### src/rtl/lsu_pkg.sv
// Shared definitions for the load/store alignment unit: funct3 codes, FSM states
// and the byte-enable helper used when a request is accepted.
package lsu_pkg;

  localparam logic [2:0] F3_B  = 3'b000;
  localparam logic [2:0] F3_H  = 3'b001;
  localparam logic [2:0] F3_W  = 3'b010;
  localparam logic [2:0] F3_D  = 3'b011;
  localparam logic [2:0] F3_BU = 3'b100;
  localparam logic [2:0] F3_HU = 3'b101;
  localparam logic [2:0] F3_WU = 3'b110;

  typedef enum logic [2:0] {
    S_IDLE   = 3'd0,
    S_MREQ   = 3'd1,
    S_MWAIT  = 3'd2,
    S_MREQ2  = 3'd3,
    S_MWAIT2 = 3'd4,
    S_RESP   = 3'd5
  } lsu_state_e;

  // Access size in bytes encoded by funct3[1:0] (1/2/4/8).
  function automatic logic [3:0] access_bytes(input logic [2:0] funct3);
    return 4'd1 << funct3[1:0];
  endfunction

  // Byte mask over a two-word window; wide enough for 64-bit data (16 lanes).
  function automatic logic [15:0] byte_mask(input logic [3:0] size, input logic [2:0] off);
    logic [15:0] m;
    m = (16'd1 << size) - 16'd1;
    return m << off;
  endfunction

endpackage

### src/rtl/lsu_load_extract.sv
// Load data extraction: shifts the two-word merged read data down by the byte
// offset, keeps the access size and sign- or zero-extends per funct3[2].
module lsu_load_extract
  import lsu_pkg::*;
#(
  parameter int DATA_W = 32
) (
  input  logic [2*DATA_W-1:0]          merged,
  input  logic [$clog2(DATA_W/8)-1:0]  off,
  input  logic [2:0]                   funct3,
  output logic [DATA_W-1:0]            result
);

  localparam int IDXW = $clog2(DATA_W);

  logic [DATA_W-1:0] shifted;
  logic [DATA_W-1:0] keep;
  logic [6:0]        nbits;
  logic [IDXW-1:0]   sign_idx;
  logic              sign_bit;

  always_comb begin
    shifted  = DATA_W'(merged >> {off, 3'b000});
    nbits    = {access_bytes(funct3), 3'b000};
    // A full-width access shifts the 1 out entirely, leaving keep all ones.
    keep     = (DATA_W'(1) << nbits) - DATA_W'(1);
    sign_idx = IDXW'(nbits - 7'd1);
    sign_bit = shifted[sign_idx] & ~funct3[2];
    result   = shifted & keep;
    if (sign_bit) begin
      result = result | ~keep;
    end
  end

endmodule

### src/rtl/lsu_mem_align.sv
// Load/store alignment unit with one access outstanding. Defining LSU_MISALIGN_EN
// splits misaligned accesses into two memory beats instead of faulting them.
module lsu_mem_align
  import lsu_pkg::*;
#(
  parameter int DATA_W = 32,
  parameter int ADDR_W = 32
) (
  input  logic                clk,
  input  logic                rst,
  input  logic                req_valid,
  output logic                req_ready,
  input  logic                req_store,
  input  logic [2:0]          req_funct3,
  input  logic [ADDR_W-1:0]   req_addr,
  input  logic [DATA_W-1:0]   req_wdata,
  output logic                mem_req_valid,
  input  logic                mem_req_ready,
  output logic [ADDR_W-1:0]   mem_addr,
  output logic [DATA_W/8-1:0] mem_we,
  output logic [DATA_W-1:0]   mem_wdata,
  input  logic                mem_rvalid,
  input  logic [DATA_W-1:0]   mem_rdata,
  output logic                resp_valid,
  input  logic                resp_ready,
  output logic [DATA_W-1:0]   resp_data,
  output logic                resp_err,
  output logic [2:0]          dbg_state
);

  localparam int NB   = DATA_W / 8;
  localparam int OFFW = $clog2(NB);
`ifdef LSU_MISALIGN_EN
  localparam int BEATS = 2;
`else
  localparam int BEATS = 1;
`endif

  // Handshakes: a transfer happens on a rising edge where valid and ready are
  // both high; valid and its payload stay stable until that edge.

  lsu_state_e        state;
  logic              store_r;
  logic [2:0]        f3_r;
  logic [OFFW-1:0]   off_r;
`ifdef LSU_MISALIGN_EN
  logic              split_r;
  logic [DATA_W-1:0] wdata_hi_r;
  logic [NB-1:0]     mask_hi_r;
  logic [DATA_W-1:0] rdata1_r;
`endif

  logic [OFFW-1:0]         req_off;
  logic [3:0]              req_size;
  logic [ADDR_W-1:0]       req_word;
  logic [BEATS*DATA_W-1:0] req_wsh;
  logic [BEATS*NB-1:0]     req_mask;
  logic                    req_illegal;
  logic                    req_misal;
  logic                    req_fault;
  logic [2*DATA_W-1:0]     ext_in;
  logic [DATA_W-1:0]       ext_out;

  assign req_off   = req_addr[OFFW-1:0];
  assign req_size  = access_bytes(req_funct3);
  assign req_word  = {req_addr[ADDR_W-1:OFFW], {OFFW{1'b0}}};
  assign req_wsh   = (BEATS*DATA_W)'(req_wdata) << {req_off, 3'b000};
  assign req_mask  = (BEATS*NB)'(byte_mask(req_size, 3'(req_off)));
  assign req_illegal = (req_funct3 == 3'b111) || (req_store && req_funct3[2]) ||
                       ((DATA_W == 32) && ((req_funct3 == F3_D) || (req_funct3 == F3_WU)));
  assign req_misal = ((4'(req_off) & (req_size - 4'd1)) != 4'd0) ||
                     ((5'(req_off) + 5'(req_size)) > 5'(NB));
`ifdef LSU_MISALIGN_EN
  assign req_fault = req_illegal;
  assign ext_in    = (state == S_MWAIT2) ? {mem_rdata, rdata1_r} : {{DATA_W{1'b0}}, mem_rdata};
`else
  assign req_fault = req_illegal || req_misal;
  assign ext_in    = {{DATA_W{1'b0}}, mem_rdata};
`endif

  assign dbg_state = state;

  lsu_load_extract #(.DATA_W(DATA_W)) u_extract (
    .merged (ext_in),
    .off    (off_r),
    .funct3 (f3_r),
    .result (ext_out)
  );

  always_ff @(posedge clk or posedge rst) begin
    if (rst) begin
      state         <= S_IDLE;
      req_ready     <= 1'b1;
      mem_req_valid <= 1'b0;
      mem_addr      <= '0;
      mem_we        <= '0;
      mem_wdata     <= '0;
      resp_valid    <= 1'b0;
      resp_data     <= '0;
      resp_err      <= 1'b0;
      store_r       <= 1'b0;
      f3_r          <= '0;
      off_r         <= '0;
`ifdef LSU_MISALIGN_EN
      split_r       <= 1'b0;
      wdata_hi_r    <= '0;
      mask_hi_r     <= '0;
      rdata1_r      <= '0;
`endif
    end else begin
      case (state)
        S_IDLE: begin
          if (req_valid) begin
            req_ready <= 1'b0;
            store_r   <= req_store;
            f3_r      <= req_funct3;
            off_r     <= req_off;
`ifdef LSU_MISALIGN_EN
            split_r    <= req_misal;
            wdata_hi_r <= req_wsh[2*DATA_W-1:DATA_W];
            mask_hi_r  <= req_store ? req_mask[2*NB-1:NB] : '0;
`endif
            if (req_fault) begin
              resp_valid <= 1'b1;
              resp_err   <= 1'b1;
              resp_data  <= '0;
              state      <= S_RESP;
            end else begin
              mem_req_valid <= 1'b1;
              mem_addr      <= req_word;
              mem_we        <= req_store ? req_mask[NB-1:0] : '0;
              mem_wdata     <= req_wsh[DATA_W-1:0];
              state         <= S_MREQ;
            end
          end
        end
        S_MREQ: begin
          if (mem_req_ready) begin
            mem_req_valid <= 1'b0;
            mem_we        <= '0;
            if (!store_r) begin
              state <= S_MWAIT;
`ifdef LSU_MISALIGN_EN
            end else if (split_r) begin
              mem_req_valid <= 1'b1;
              mem_addr      <= mem_addr + ADDR_W'(NB);
              mem_we        <= mask_hi_r;
              mem_wdata     <= wdata_hi_r;
              state         <= S_MREQ2;
`endif
            end else begin
              resp_valid <= 1'b1;
              resp_err   <= 1'b0;
              resp_data  <= '0;
              state      <= S_RESP;
            end
          end
        end
        S_MWAIT: begin
          if (mem_rvalid) begin
`ifdef LSU_MISALIGN_EN
            if (split_r) begin
              rdata1_r      <= mem_rdata;
              mem_req_valid <= 1'b1;
              mem_addr      <= mem_addr + ADDR_W'(NB);
              mem_we        <= '0;
              state         <= S_MREQ2;
            end else begin
              resp_valid <= 1'b1;
              resp_err   <= 1'b0;
              resp_data  <= ext_out;
              state      <= S_RESP;
            end
`else
            resp_valid <= 1'b1;
            resp_err   <= 1'b0;
            resp_data  <= ext_out;
            state      <= S_RESP;
`endif
          end
        end
`ifdef LSU_MISALIGN_EN
        S_MREQ2: begin
          if (mem_req_ready) begin
            mem_req_valid <= 1'b0;
            mem_we        <= '0;
            if (store_r) begin
              resp_valid <= 1'b1;
              resp_err   <= 1'b0;
              resp_data  <= '0;
              state      <= S_RESP;
            end else begin
              state <= S_MWAIT2;
            end
          end
        end
        S_MWAIT2: begin
          if (mem_rvalid) begin
            resp_valid <= 1'b1;
            resp_err   <= 1'b0;
            resp_data  <= ext_out;
            state      <= S_RESP;
          end
        end
`endif
        S_RESP: begin
          if (resp_ready) begin
            resp_valid <= 1'b0;
            resp_err   <= 1'b0;
            resp_data  <= '0;
            req_ready  <= 1'b1;
            state      <= S_IDLE;
          end
        end
        default: begin
          state <= S_IDLE;
        end
      endcase
    end
  end

endmodule
### config.mk
export PLATFORM = ihp-sg13g2
export DESIGN_NAME = lsu_mem_align
export DESIGN_NICKNAME = d
export VERILOG_FILES = /design/src/rtl/lsu_pkg.sv /design/src/rtl/lsu_load_extract.sv /design/src/rtl/lsu_mem_align.sv
export SDC_FILE = /design/constraint.sdc
export NUM_CORES = 1
export LEC_CHECK = 0
export BUFFER_PORTS_ARGS = -buffer_cell sg13g2_buf_2
export CAP_MARGIN = 0
export CORE_MARGIN = 20
export CORE_UTILIZATION = 56
export DETAILED_ROUTE_END_ITERATION = 10
export GPL_TIMING_DRIVEN = 1
export PLACE_DENSITY = 0.87
export SYNTH_ARGS = -nofsm -noshare
export SYNTH_HDL_FRONTEND = slang
export SYNTH_SLANG_ARGS = --single-unit
export TNS_END_PERCENT = 5
### constraint.sdc
create_clock -name clk -period 7.6 [get_ports clk]
set_input_delay 2.28 -clock clk [delete_from_list [all_inputs] [get_ports clk]]
set_output_delay 2.28 -clock clk [all_outputs]
set_load 0.02 [all_outputs]
==> results of run 1 <==
[power breakdown]
part | switching (mW) | internal (mW) | total, mW
clock | 0.135 | 0.159 | 0.294
combinational | 0.513 | 0.395 | 0.908
sequential | 0.119 | 1.17 | 1.29
[area by class of cell]
cell class                 count  area, sq um
inverter                      35          191
multi-input combinational    366         4230
sequential                   111         5440
tie                            2         14.5
fill                         771         5330
clock buffer                  17          392
clock inverter                 1         5.44
timing repair buffer         274         2370
[flip-flops by register name (all words and copies together) (netlist names)]
signal / flops
mem_we: 4
dbg_state: 3
mem_wdata: 32
off_r: 2
req_ready: 1
mem_addr: 30
resp_err: 1
f3_r: 3
store_r: 1
resp_data: 32
mem_req_valid: 1
resp_valid: 1
[layout by cell type (no fill, tap or decap), types with 3 or more instances in the layout]
cell type	instances
sg13g2_a21o_1	12
sg13g2_a21oi_1	27
sg13g2_a22oi_1	18
sg13g2_and2_1	11
sg13g2_buf_1	64
sg13g2_buf_2	210
sg13g2_buf_8	16
sg13g2_dfrbpq_1	111
sg13g2_inv_1	36
sg13g2_mux2_1	88
sg13g2_nand2_1	35
sg13g2_nand2b_1	3
sg13g2_nand3_1	12
sg13g2_nand3b_1	4
sg13g2_nor2_1	7
sg13g2_nor2_2	5
sg13g2_nor2b_1	18
sg13g2_nor3_1	10
sg13g2_o21ai_1	96
sg13g2_or2_1	4
[synthesized netlist by cell type, types with 2 or more instances]
cell type,count,area (sq um)
sg13g2_a21oi_2,2,29.0
sg13g2_o21ai_1,96,871
sg13g2_nand3_1,12,109
sg13g2_nand4_1,2,21.8
sg13g2_mux2_1,88,1600
sg13g2_nand3b_1,4,50.8
sg13g2_a21o_1,12,152
sg13g2_inv_1,35,191
sg13g2_a21oi_1,27,245
sg13g2_a221oi_1,2,29.0
sg13g2_nand2_1,35,254
sg13g2_dfrbpq_1,111,5440
sg13g2_buf_4,11,160
sg13g2_nor2_1,7,50.8
sg13g2_nand2b_1,3,27.2
sg13g2_nor3_1,10,90.7
sg13g2_buf_8,4,94.3
sg13g2_or2_1,4,36.3
sg13g2_nor2b_1,18,163
sg13g2_nor3_2,2,32.7
sg13g2_nor2_2,5,54.4
sg13g2_and2_1,11,99.8
sg13g2_buf_2,15,136
sg13g2_a22oi_1,18,195
sg13g2_buf_1,14,102
sg13g2_or3_1,2,25.4
[worst min-delay path, cell delays in order (launching register included)]
cell             delay [ns]
sg13g2_dfrbpq_1        0.18
sg13g2_nand2_1         0.04
sg13g2_o21ai_1         0.04
[logic make-up (layout without fill, tap and decap cells)]
family	Yosys count	count (layout)	synth area share [%]
flops	111	111	52.3
buf+inv	80	327	6.99
xor+xnor	1	1	0.139
compound gates	157	157	14.6
simple gates	119	119	10.2
other cells	1	2	0.0697
mux	89	89	15.7
[layer usage]
metal	global-route usage, %	vias to the layer above	routed length, um
Metal1	-	2525	-
Metal3	17.0	155	11700
Metal5	0	-	0
Metal2	26.6	2407	12600
Metal4	0.0877	0	840
[final timing paths]
check,start,to,cells after the start
worst max-delay path,req_addr[0],mem_addr[12]$_DFFE_PP0P_,8
worst min register to register,mem_wdata[17]$_DFFE_PP0P_,mem_wdata[17]$_DFFE_PP0P_,2
worst min-delay path,mem_wdata[17]$_DFFE_PP0P_,mem_wdata[17]$_DFFE_PP0P_,2
min in group asynchronous,rst,mem_addr[12]$_DFFE_PP0P_,2
worst max register to register,dbg_state[0]$_DFFE_PP0P_,mem_addr[12]$_DFFE_PP0P_,7
max in group asynchronous,rst,mem_wdata[26]$_DFFE_PP0P_,6
[per-stage QoR]
stage                     worst slack (ns)  hold WS, ns  instance area [sq um]  std cells
after detailed placement              3.65        0.279                  12200        788
after global placement                3.73        0.276                  12200        788
final                                 4.00        0.287                  12600        806
after CTS                             4.00        0.290                  12600        806
after floorplan                       3.21        0.286                  10400        559
after global routing                  3.87        0.309                  12600        806
==> results.md, run 1 <==
- CTS Hold Buffers Added: 0
- Rows: 35
- Number of pins with negative max-slew slack in the final report: 0
- Clock slew seen by the registers of the worst setup and hold paths: 0.04 ns
- Maximum number of pins on one net before global-route repair: 17
- Signed area change from the synthesized netlist to the final layout: 21.5%
- # H-tree levels: 4
- Critical path capture point type: register
- Ant diodes: 0
- Post-synthesis register bit count: 111
- Status: finished with violations
- Detailed-router iteration count before antenna repair: 4
- Nets: 913
- Max Clock Freq: 278 MHz
- Standard cell core area: 0.0180 sq mm
- CTS tree: done
- Endpoints failing hold: 0
- Avg Cell Area, Syn: 18.7 sq um
- Starting Density: 57.9%
- Floorplan die area: 0.0311 sq mm
- Worst slew margin: 81.6%
- YS warnings: 1
- Global placement routability congestion: 0.615
- Share of final-layout standard cells stronger than drive strength 1: 29.5%
- RSZ-0062 raised after global routing: false
- CP max stage delay: 0.26 ns
- Sequential cell area fraction in the yosys report: 52.3%
- Total clock buffers created by CTS: 17
- Data arrival time of the critical path: 3.81 ns
- Resized Gates After CTS: 0
- Cell with the most instances on the worst path: sg13g2_buf_1
- Total power consumption of the routed design: 2.49 mW
- Total setup buffers inserted after CTS: 0
- Worst-path maximum fanout: 8
- Leakage power: 433 nW
- Post-synth top flop: sg13g2_dfrbpq_1
- Pins over their fanout limit: 1
- Well Taps: 0
- Source-to-sink clock delay at the later pin of the worst-skew pair: 0.33 ns
- Kind of launch point of the worst setup path: input port
- Count of buffer and inverter cells on the critical path: 4
- Global route overflow: 0
- Initial drt markers: 285
- Via count of the routed design: 5,087
- Number of library cell types mapped by synthesis: 34
- CP required: 7.81 ns
- Final setup skew: 0.00437 ns
- MaxCap Viol Count: 0
- Number of DRC violations after detailed routing: 0
- Detailed placer's ending HPWL: 21.0 mm
- Average wire length per cell after detail routing: 31.1 um
- Chip Height: 176 um
- Via count of the first global-routing pass: 5,230
- Transition time at the pin with the least slew margin: 0.462 ns
- Failing checks: max-fanout violations
- Width of the chip: 176 um
- Gate Count Post-Synth: 558
- Sinks on the clock net: 111
- Ratio of final minimum period to clock period: 47.3%
- Worst setup slack for register-to-register paths: 5.77 ns
- Number of top-level pins: 213
- Number of port buffers: 210
- Crit-path leading delay family: buffers and inverters
- Syn Std Cell Area: 0.0104 sq mm
- Routed Antenna Nets: 0
- Master of the slowest instance on the critical path: sg13g2_buf_1
- Routed WL: 25.1 mm
- Path category of the worst min-delay check: reg -> reg
- Initial antenna violation count: 0
- All-layer global routing usage: 10.7%
- Setup CP Type: in -> reg
- Finish-stage setup viols: 0
- Worst supply voltage drop on vdd: 0.00182 V
- List of cells traversed by the critical path: buf_2 -> a221oi_1 -> a21oi_2 -> nor2_2 -> buf_1 -> buf_1 -> buf_1 -> mux2_1
- PD cells: 197 mW/mm^2
- Final sum of negative setup slack: 0 ns
- Buffer depth of the longest clock path: 2
- Routed vias/inst: 6.31
- Min Tclk post-route: 3.60 ns
- Clock root buffer: sg13g2_buf_4
- Final Util: 70.4%
- Global-route wire length before repair: 37.6 mm
No activity file was read; power rests on OpenSTA's default activity.
==> run 2, diff against run 1 <==
--- a/config.mk
+++ b/config.mk
@@ -8,10 +8,10 @@
 export BUFFER_PORTS_ARGS = -buffer_cell sg13g2_buf_2
 export CAP_MARGIN = 0
 export CORE_MARGIN = 20
-export CORE_UTILIZATION = 56
+export CORE_UTILIZATION = 47
 export DETAILED_ROUTE_END_ITERATION = 10
 export GPL_TIMING_DRIVEN = 1
-export PLACE_DENSITY = 0.87
+export PLACE_DENSITY = 0.78
 export SYNTH_ARGS = -nofsm -noshare
 export SYNTH_HDL_FRONTEND = slang
 export SYNTH_SLANG_ARGS = --single-unit
==> constraint.sdc (replaced) <==
create_clock -name clk -period 3.2 [get_ports clk]
set_input_delay 0.96 -clock clk [delete_from_list [all_inputs] [get_ports clk]]
set_output_delay 0.96 -clock clk [all_outputs]
set_load 0.02 [all_outputs]
==> run 2 against run 1 <==
Against the previous run: the flow still finishes with violations (max-fanout violations); worst hold slack better by 0.0027 ns; sequential share of layout area is 1.2 points lower; critical endpoint is now resp_data[2]$_DFFE_PP0P_; total power grew to 2.5 times the previous value; via count is 2.8% lower; highest routed layer is now Metal5; worst setup slack worse by 2.9 ns; die area is 15% higher.
==> results.md, run 2 (same netlist as run 1, synthesis figures left out) <==
- Top metal layer carrying routed signals: Metal5 (was Metal4)
- Width of the chip: 189 um (was 176 um)
- Routed WL: 25.0 mm (was 25.1 mm)
- Ant diodes: 0 (unchanged)
- Source-to-sink clock delay at the later pin of the worst-skew pair: 0.29 ns (was 0.33 ns)
- Chip Height: 189 um (was 176 um)
- List of cells traversed by the critical path: buf_2 -> mux2_1 -> or3_1 -> nand4_1 -> nor2_2 -> buf_1 -> buf_1 -> mux2_1 (was buf_2 -> a221oi_1 -> a21oi_2 -> nor2_2 -> buf_1 -> buf_1 -> buf_1 -> mux2_1)
- Number of port buffers: 210 (unchanged)
- Global route overflow: 0 (unchanged)
- Setup CP Type: in -> reg (unchanged)
- Most common cell after layout, fill and taps aside: sg13g2_buf_2 (unchanged)
- Worst supply voltage drop on vdd: 0.00785 V (was 0.00182 V)
- Number of top-level pins: 213 (unchanged)
- Average wire length per cell after detail routing: 31.0 um (was 31.1 um)
- Floorplan die area: 0.0356 sq mm (was 0.0311 sq mm)
- FF/Latch Area: 0.00544 sq mm (unchanged)
- Max Clock Freq: 467 MHz
- Well Taps: 0 (unchanged)
- Failing checks: max-fanout violations (unchanged)
- RSZ-0062 raised after global routing: false (unchanged)
- Fin cells: 807 (was 806)
- PD cells: 486 mW/mm^2 (was 197 mW/mm^2)
- Total clock buffers created by CTS: 17 (unchanged)
- Min Tclk post-route: 2.14 ns
- Nets: 914 (was 913)
- Registers with the highest flip-flop counts: mem_wdata x32, resp_data x32, mem_addr x30 (unchanged)
- Leakage power: 614 nW (was 433 nW)
- All-layer global routing usage: 9.19% (was 10.7%)
- Fill count: 1,065 (was 771)
- Metal3 Wirelength: 12.1 mm (was 11.7 mm)
- Initial drt markers: 240 (was 285)
- Setup WS pre-CTS: 0.755 ns (was 3.65 ns)
- Buffer depth of the longest clock path: 2 (unchanged)
- Finish-stage setup viols: 0 (unchanged)
- Via count of the first global-routing pass: 5,270 (was 5,230)
- Wire length on Metal4: 488 um (was 840 um)
- Initial antenna violation count: 0 (unchanged)
- Routed vias/inst: 6.13 (was 6.31)
- Critical path capture point type: register (unchanged)
- Starting Density: 48.9% (was 57.9%)
- Post-Route Hold Slack: 0.289 ns (was 0.287 ns)
- Area used by multi-input combinational logic: 0.00423 sq mm (unchanged)
- CTS Hold Buffers Added: 0 (unchanged)
- Metal2 layer wirelength in the final routing: 12.5 mm (was 12.6 mm)
- Share of final-layout standard cells stronger than drive strength 1: 29.5% (about the same)
- Number of cells after detailed placement: 789 (was 788)
- Data arrival time of the critical path: 2.32 ns (was 3.81 ns)
- MaxCap Viol Count: 0 (unchanged)
- Global-route wire length before repair: 37.5 mm (was 37.6 mm)
- Routed Antenna Nets: 0 (unchanged)
- Rows: 38 (was 35)
- Resized Gates After CTS: 0 (unchanged)
- Standard cell core area: 0.0213 sq mm (was 0.0180 sq mm)
- Global placement routability congestion: 0.621 (was 0.615)
- Via count of the routed design: 4,944 (was 5,087)
- Sinks on the clock net: 111 (unchanged)
- # H-tree levels: 4 (unchanged)
- Master of the slowest instance on the critical path: sg13g2_nand4_1 (was sg13g2_buf_1)
- Ratio of final minimum period to clock period: 66.9%
- Total setup buffers inserted after CTS: 0 (unchanged)
- Worst-path maximum fanout: 8 (unchanged)
- CP max stage delay: 0.33 ns (was 0.26 ns)
- Endpoints failing hold: 0 (unchanged)
- CTS tree: done (unchanged)
- Kind of launch point of the worst setup path: input port (unchanged)
- Path category of the worst min-delay check: reg -> reg (unchanged)
- Worst slew margin: 81.7% (was 81.6%)
- Status: finished with violations (unchanged)
- Clock root buffer: sg13g2_buf_8 (was sg13g2_buf_4)
- Signed area change from the synthesized netlist to the final layout: 25.0% (was 21.5%)
- Number of DRC violations after detailed routing: 0 (unchanged)
- Transition time at the pin with the least slew margin: 0.459 ns (was 0.462 ns)
- Maximum number of pins on one net before global-route repair: 17 (unchanged)
- Clock slew seen by the registers of the worst setup and hold paths: 0.03 ns (was 0.04 ns)
- Detailed-router iteration count before antenna repair: 4 (unchanged)
- Final setup skew: 0.00417 ns (was 0.00437 ns)
- Final sum of negative setup slack: 0 ns (unchanged)
- Detailed placer's ending HPWL: 20.9 mm (was 21.0 mm)
- Pins over their fanout limit: 1 (unchanged)
- CP required: 3.38 ns (was 7.81 ns)
- Fin worst setup slack: 1.06 ns (was 4.00 ns)
- Number of pins with negative max-slew slack in the final report: 0 (unchanged)
- Commonest cells after routing, fill and taps aside: sg13g2_buf_2 (210), sg13g2_dfrbpq_1 (111), sg13g2_o21ai_1 (96) (unchanged)
-- run 2: changes by cell type in the layout (fill, tap and decap cells not counted), sizes merged --
cell  delta
buf      +1
-- run 2: layout make-up --
cell class                 instances  area share (%)
tie                                2           0.112
timing repair buffer             275            18.3
clock buffer                      17            5.76
clock inverter                     1          0.0418
multi-input combinational        366            32.6
sequential                       111            41.8
inverter                          35            1.46
-- run 2: per-layer routing --
metal	track usage (%)	vias to the layer above
Metal1	-	2522
Metal2	21.7	2309
Metal3	15.7	110
Metal4	0	3
Metal5	0	-
-- run 2: worst paths after layout --
path	cells past startpoint	slack [ns]	start	to
max in group asynchronous	5	1.42	rst	resp_data[4]$_DFFE_PP0P_
worst max-delay path	8	1.06	mem_req_ready	resp_data[2]$_DFFE_PP0P_
min in group asynchronous	2	1.04	rst	mem_addr[20]$_DFFE_PP0P_
worst max register to register	7	1.45	dbg_state[2]$_DFFE_PP0P_	resp_data[2]$_DFFE_PP0P_
worst min-delay path	2	0.29	mem_wdata[18]$_DFFE_PP0P_	mem_wdata[18]$_DFFE_PP0P_
worst min register to register	2	0.29	mem_wdata[18]$_DFFE_PP0P_	mem_wdata[18]$_DFFE_PP0P_
-- run 2: per-stage QoR --
stage          total power, mW  utilization, %  cell area, sq um
2_1_floorplan             4.50               -             10400
3_3_place_gp              5.16            57.5             12300
3_5_place_dp              5.22            57.5             12300
4_1_cts                   6.37            61.1             13000
5_1_grt                   6.64            61.1             13000
6_report                  6.33            61.1             13000
-- run 2: worst max-delay path, delay by kind of cell --
family / cells / cell delay [ns]
buffers and inverters: 3 / 0.50
muxes: 2 / 0.30
and+or+nand+nor: 3 / 0.55
-- run 2: power by group --
group	internal (mW)	switching, mW
combinational	0.937	1.21
clock	0.749	0.382
sequential	2.78	0.270
total	4.47	1.86
==> run 3, diff against run 2 <==
==> constraint.sdc (replaced) <==
create_clock -name clk -period 1.85 [get_ports clk]
set_input_delay 0.555 -clock clk [delete_from_list [all_inputs] [get_ports clk]]
set_output_delay 0.555 -clock clk [all_outputs]
set_load 0.02 [all_outputs]
==> run 3 against run 2 <==
Against the previous run: the run still ends with max-fanout violations unresolved; routed wire length up 0.95%; clock power grew 73%; first-iteration DRC count grew 5.4%; design area up 1.0%; register-to-register slack got worse by 1.0 ns; flip-flop and latch count unchanged; via count shrank 0.85%; total power grew 74%; sequential power up 73%; cell count rose by 1.4%; clock skew grew 0.0035 ns; critical path type unchanged; critical endpoint is now mem_wdata[4]$_DFFE_PP0P_; highest routed layer is now Metal4.
==> results.md, run 3 (same netlist as run 1, synthesis figures left out) <==
- Status: finished with violations (unchanged)
- Failing checks: max-fanout violations (unchanged)
- Via count of the routed design: 4,902 (was 4,944)
- Kind of launch point of the worst setup path: input port (unchanged)
- Global placement routability congestion: 0.617 (was 0.621)
- Non-Filler Cell Area, Final: 0.0131 sq mm (was 0.0130 sq mm)
- Source-to-sink clock delay at the later pin of the worst-skew pair: 0.30 ns (was 0.29 ns)
- CP required: 2.01 ns (was 3.38 ns)
- Registers with the highest flip-flop counts: mem_wdata x32, resp_data x32, mem_addr x30 (unchanged)
- Starting Density: 48.9% (unchanged)
- Setup CP Type: in -> reg (unchanged)
- Ant diodes: 0 (unchanged)
- # H-tree levels: 4 (unchanged)
- Total power consumption of the routed design: 11.0 mW (was 6.33 mW)
- Global-route wire length before repair: 38.2 mm (was 37.5 mm)
- CTS Hold Buffers Added: 0 (unchanged)
- Worst-path maximum fanout: 8 (unchanged)
- Routed WL: 25.3 mm (was 25.0 mm)
- Number of top-level pins: 213 (unchanged)
- Min Tclk post-route: 1.45 ns
- Routed vias/inst: 5.99 (was 6.13)
- Worst supply voltage drop on vdd: 0.00948 V (was 0.00785 V)
- Final sum of negative setup slack: 0 ns (unchanged)
- Total clock buffers created by CTS: 17 (unchanged)
- Pins over their fanout limit: 1 (unchanged)
- PD cells: 839 mW/mm^2 (was 486 mW/mm^2)
- Chip Height: 189 um (unchanged)
- Well Taps: 0 (unchanged)
- RSZ-0062 raised after global routing: false (unchanged)
- Buffer depth of the longest clock path: 2 (unchanged)
- Total setup buffers inserted after CTS: 0 (unchanged)
- Most common cell after layout, fill and taps aside: sg13g2_buf_2 (unchanged)
- Initial antenna violation count: 0 (unchanged)
- Resized Gates After CTS: 0 (unchanged)
- Global route overflow: 0 (unchanged)
- Path category of the worst min-delay check: reg -> reg (unchanged)
- Nets: 925 (was 914)
- Area of placed instances: 0.0124 sq mm (was 0.0123 sq mm)
- Max Clock Freq: 689 MHz
- Rows: 38 (unchanged)
- Share of final-layout standard cells stronger than drive strength 1: 30.2% (was 29.5%)
- Data arrival time of the critical path: 1.61 ns (was 2.32 ns)
- Detailed-router iteration count before antenna repair: 4 (unchanged)
- Sinks on the clock net: 111 (unchanged)
- Floorplan die area: 0.0356 sq mm (unchanged)
- All-layer global routing usage: 9.37% (was 9.19%)
- Clock slew seen by the registers of the worst setup and hold paths: 0.03 ns (about the same)
- Detailed placer's ending HPWL: 21.4 mm (was 20.9 mm)
- Ratio of final minimum period to clock period: 78.4%
- Commonest cells after routing, fill and taps aside: sg13g2_buf_2 (215), sg13g2_dfrbpq_1 (111), sg13g2_o21ai_1 (96) (was sg13g2_buf_2 (210), sg13g2_dfrbpq_1 (111), sg13g2_o21ai_1 (96))
- Clock root buffer: sg13g2_buf_8 (unchanged)
- Transition time at the pin with the least slew margin: 0.330 ns (was 0.459 ns)
- Worst slew margin: 86.8% (was 81.7%)
- CTS tree: done (unchanged)
- Width of the chip: 189 um (unchanged)
- Leakage power: 604 nW (was 614 nW)
- Endpoints failing hold: 0 (unchanged)
- Number of pins with negative max-slew slack in the final report: 0 (unchanged)
- Maximum number of pins on one net before global-route repair: 17 (unchanged)
- Average wire length per cell after detail routing: 30.9 um (was 31.0 um)
- Routed Antenna Nets: 0 (unchanged)
- Signed area change from the synthesized netlist to the final layout: 26.3% (was 25.0%)
- Critical path capture point type: register (unchanged)
- Final setup skew: 0.00765 ns (was 0.00417 ns)
- Standard cell core area: 0.0213 sq mm (unchanged)
- MaxCap Viol Count: 0 (unchanged)
- Initial drt markers: 253 (was 240)
- Finish-stage setup viols: 0 (unchanged)
- Via count of the first global-routing pass: 5,375 (was 5,270)
- Number of port buffers: 210 (unchanged)
- Number of DRC violations after detailed routing: 0 (unchanged)
-- run 3: changes by cell type in the layout (fill, tap and decap cells not counted) --
cell,delta
sg13g2_buf_2,+5
sg13g2_buf_1,+3
sg13g2_buf_8,+2
sg13g2_buf_4,+1
sg13g2_inv_1,-1
sg13g2_inv_2,+1
-- run 3: path summary, 6_finish.rpt --
kind                                            from                         to  slack, ns  cells past startpoint
setup reg to reg            dbg_state[2]$_DFFE_PP0P_  resp_data[17]$_DFFE_PP0P_       0.43                      7
setup / recovery                       req_funct3[0]   mem_wdata[4]$_DFFE_PP0P_       0.40                      9
hold reg to reg            mem_wdata[18]$_DFFE_PP0P_  mem_wdata[18]$_DFFE_PP0P_       0.28                      2
min in group asynchronous                        rst   mem_wdata[6]$_DFFE_PP0P_       0.51                      2
max in group asynchronous                        rst   resp_data[0]$_DFFE_PP0P_       0.82                      4
hold / removal             mem_wdata[18]$_DFFE_PP0P_  mem_wdata[18]$_DFFE_PP0P_       0.28                      2
-- run 3: critical path, cell delays in order --
cell and delay, ns:
sg13g2_buf_2 0.09, sg13g2_a221oi_1 0.19, sg13g2_a21oi_2 0.11, sg13g2_nor2_2 0.11
sg13g2_buf_8 0.11, sg13g2_buf_2 0.08, sg13g2_buf_1 0.18, sg13g2_nand3_1 0.13
sg13g2_o21ai_1 0.06
-- run 3: power breakdown --
part | internal (mW) | total [mW] | switching (mW)
clock | 1.30 | 1.96 | 0.662
sequential | 4.81 | 5.29 | 0.478
combinational | 1.67 | 3.77 | 2.10
-- run 3: stage by stage --
| stage | utilization, % | hold slack [ns] | std cells | worst slack [ns] |
|---|---|---|---|---|
| after CTS | 61.7 | 0.287 | 818 | 0.417 |
| after detailed placement | 58.1 | 0.279 | 800 | 0.0952 |
| after floorplan | - | 0.286 | 559 | 0.115 |
| after global placement | 58.1 | 0.278 | 798 | 0.191 |
| after global routing | 61.7 | 0.307 | 818 | 0.305 |
| final | 61.7 | 0.282 | 818 | 0.399 |
-- run 3: layer usage --
| layer | GRT usage, % | routed length, um |
|---|---|---|
| Metal2 | 21.8 | 12700 |
| Metal5 | 0 | 0 |
| Metal4 | 0 | 377 |
| Metal3 | 16.3 | 12200 |
-- run 3: area by class of cell --
| cell class | instances | area, sq um |
|---|---|---|
| clock buffers | 17 | 749 |
| flip-flops and latches | 111 | 5440 |
| fillers | 1101 | 8160 |
| clock inverters | 1 | 5.44 |
| repair buffers | 286 | 2510 |
| inverters | 35 | 192 |
| multi-input cells | 366 | 4230 |
| tie cells | 2 | 14.5 |
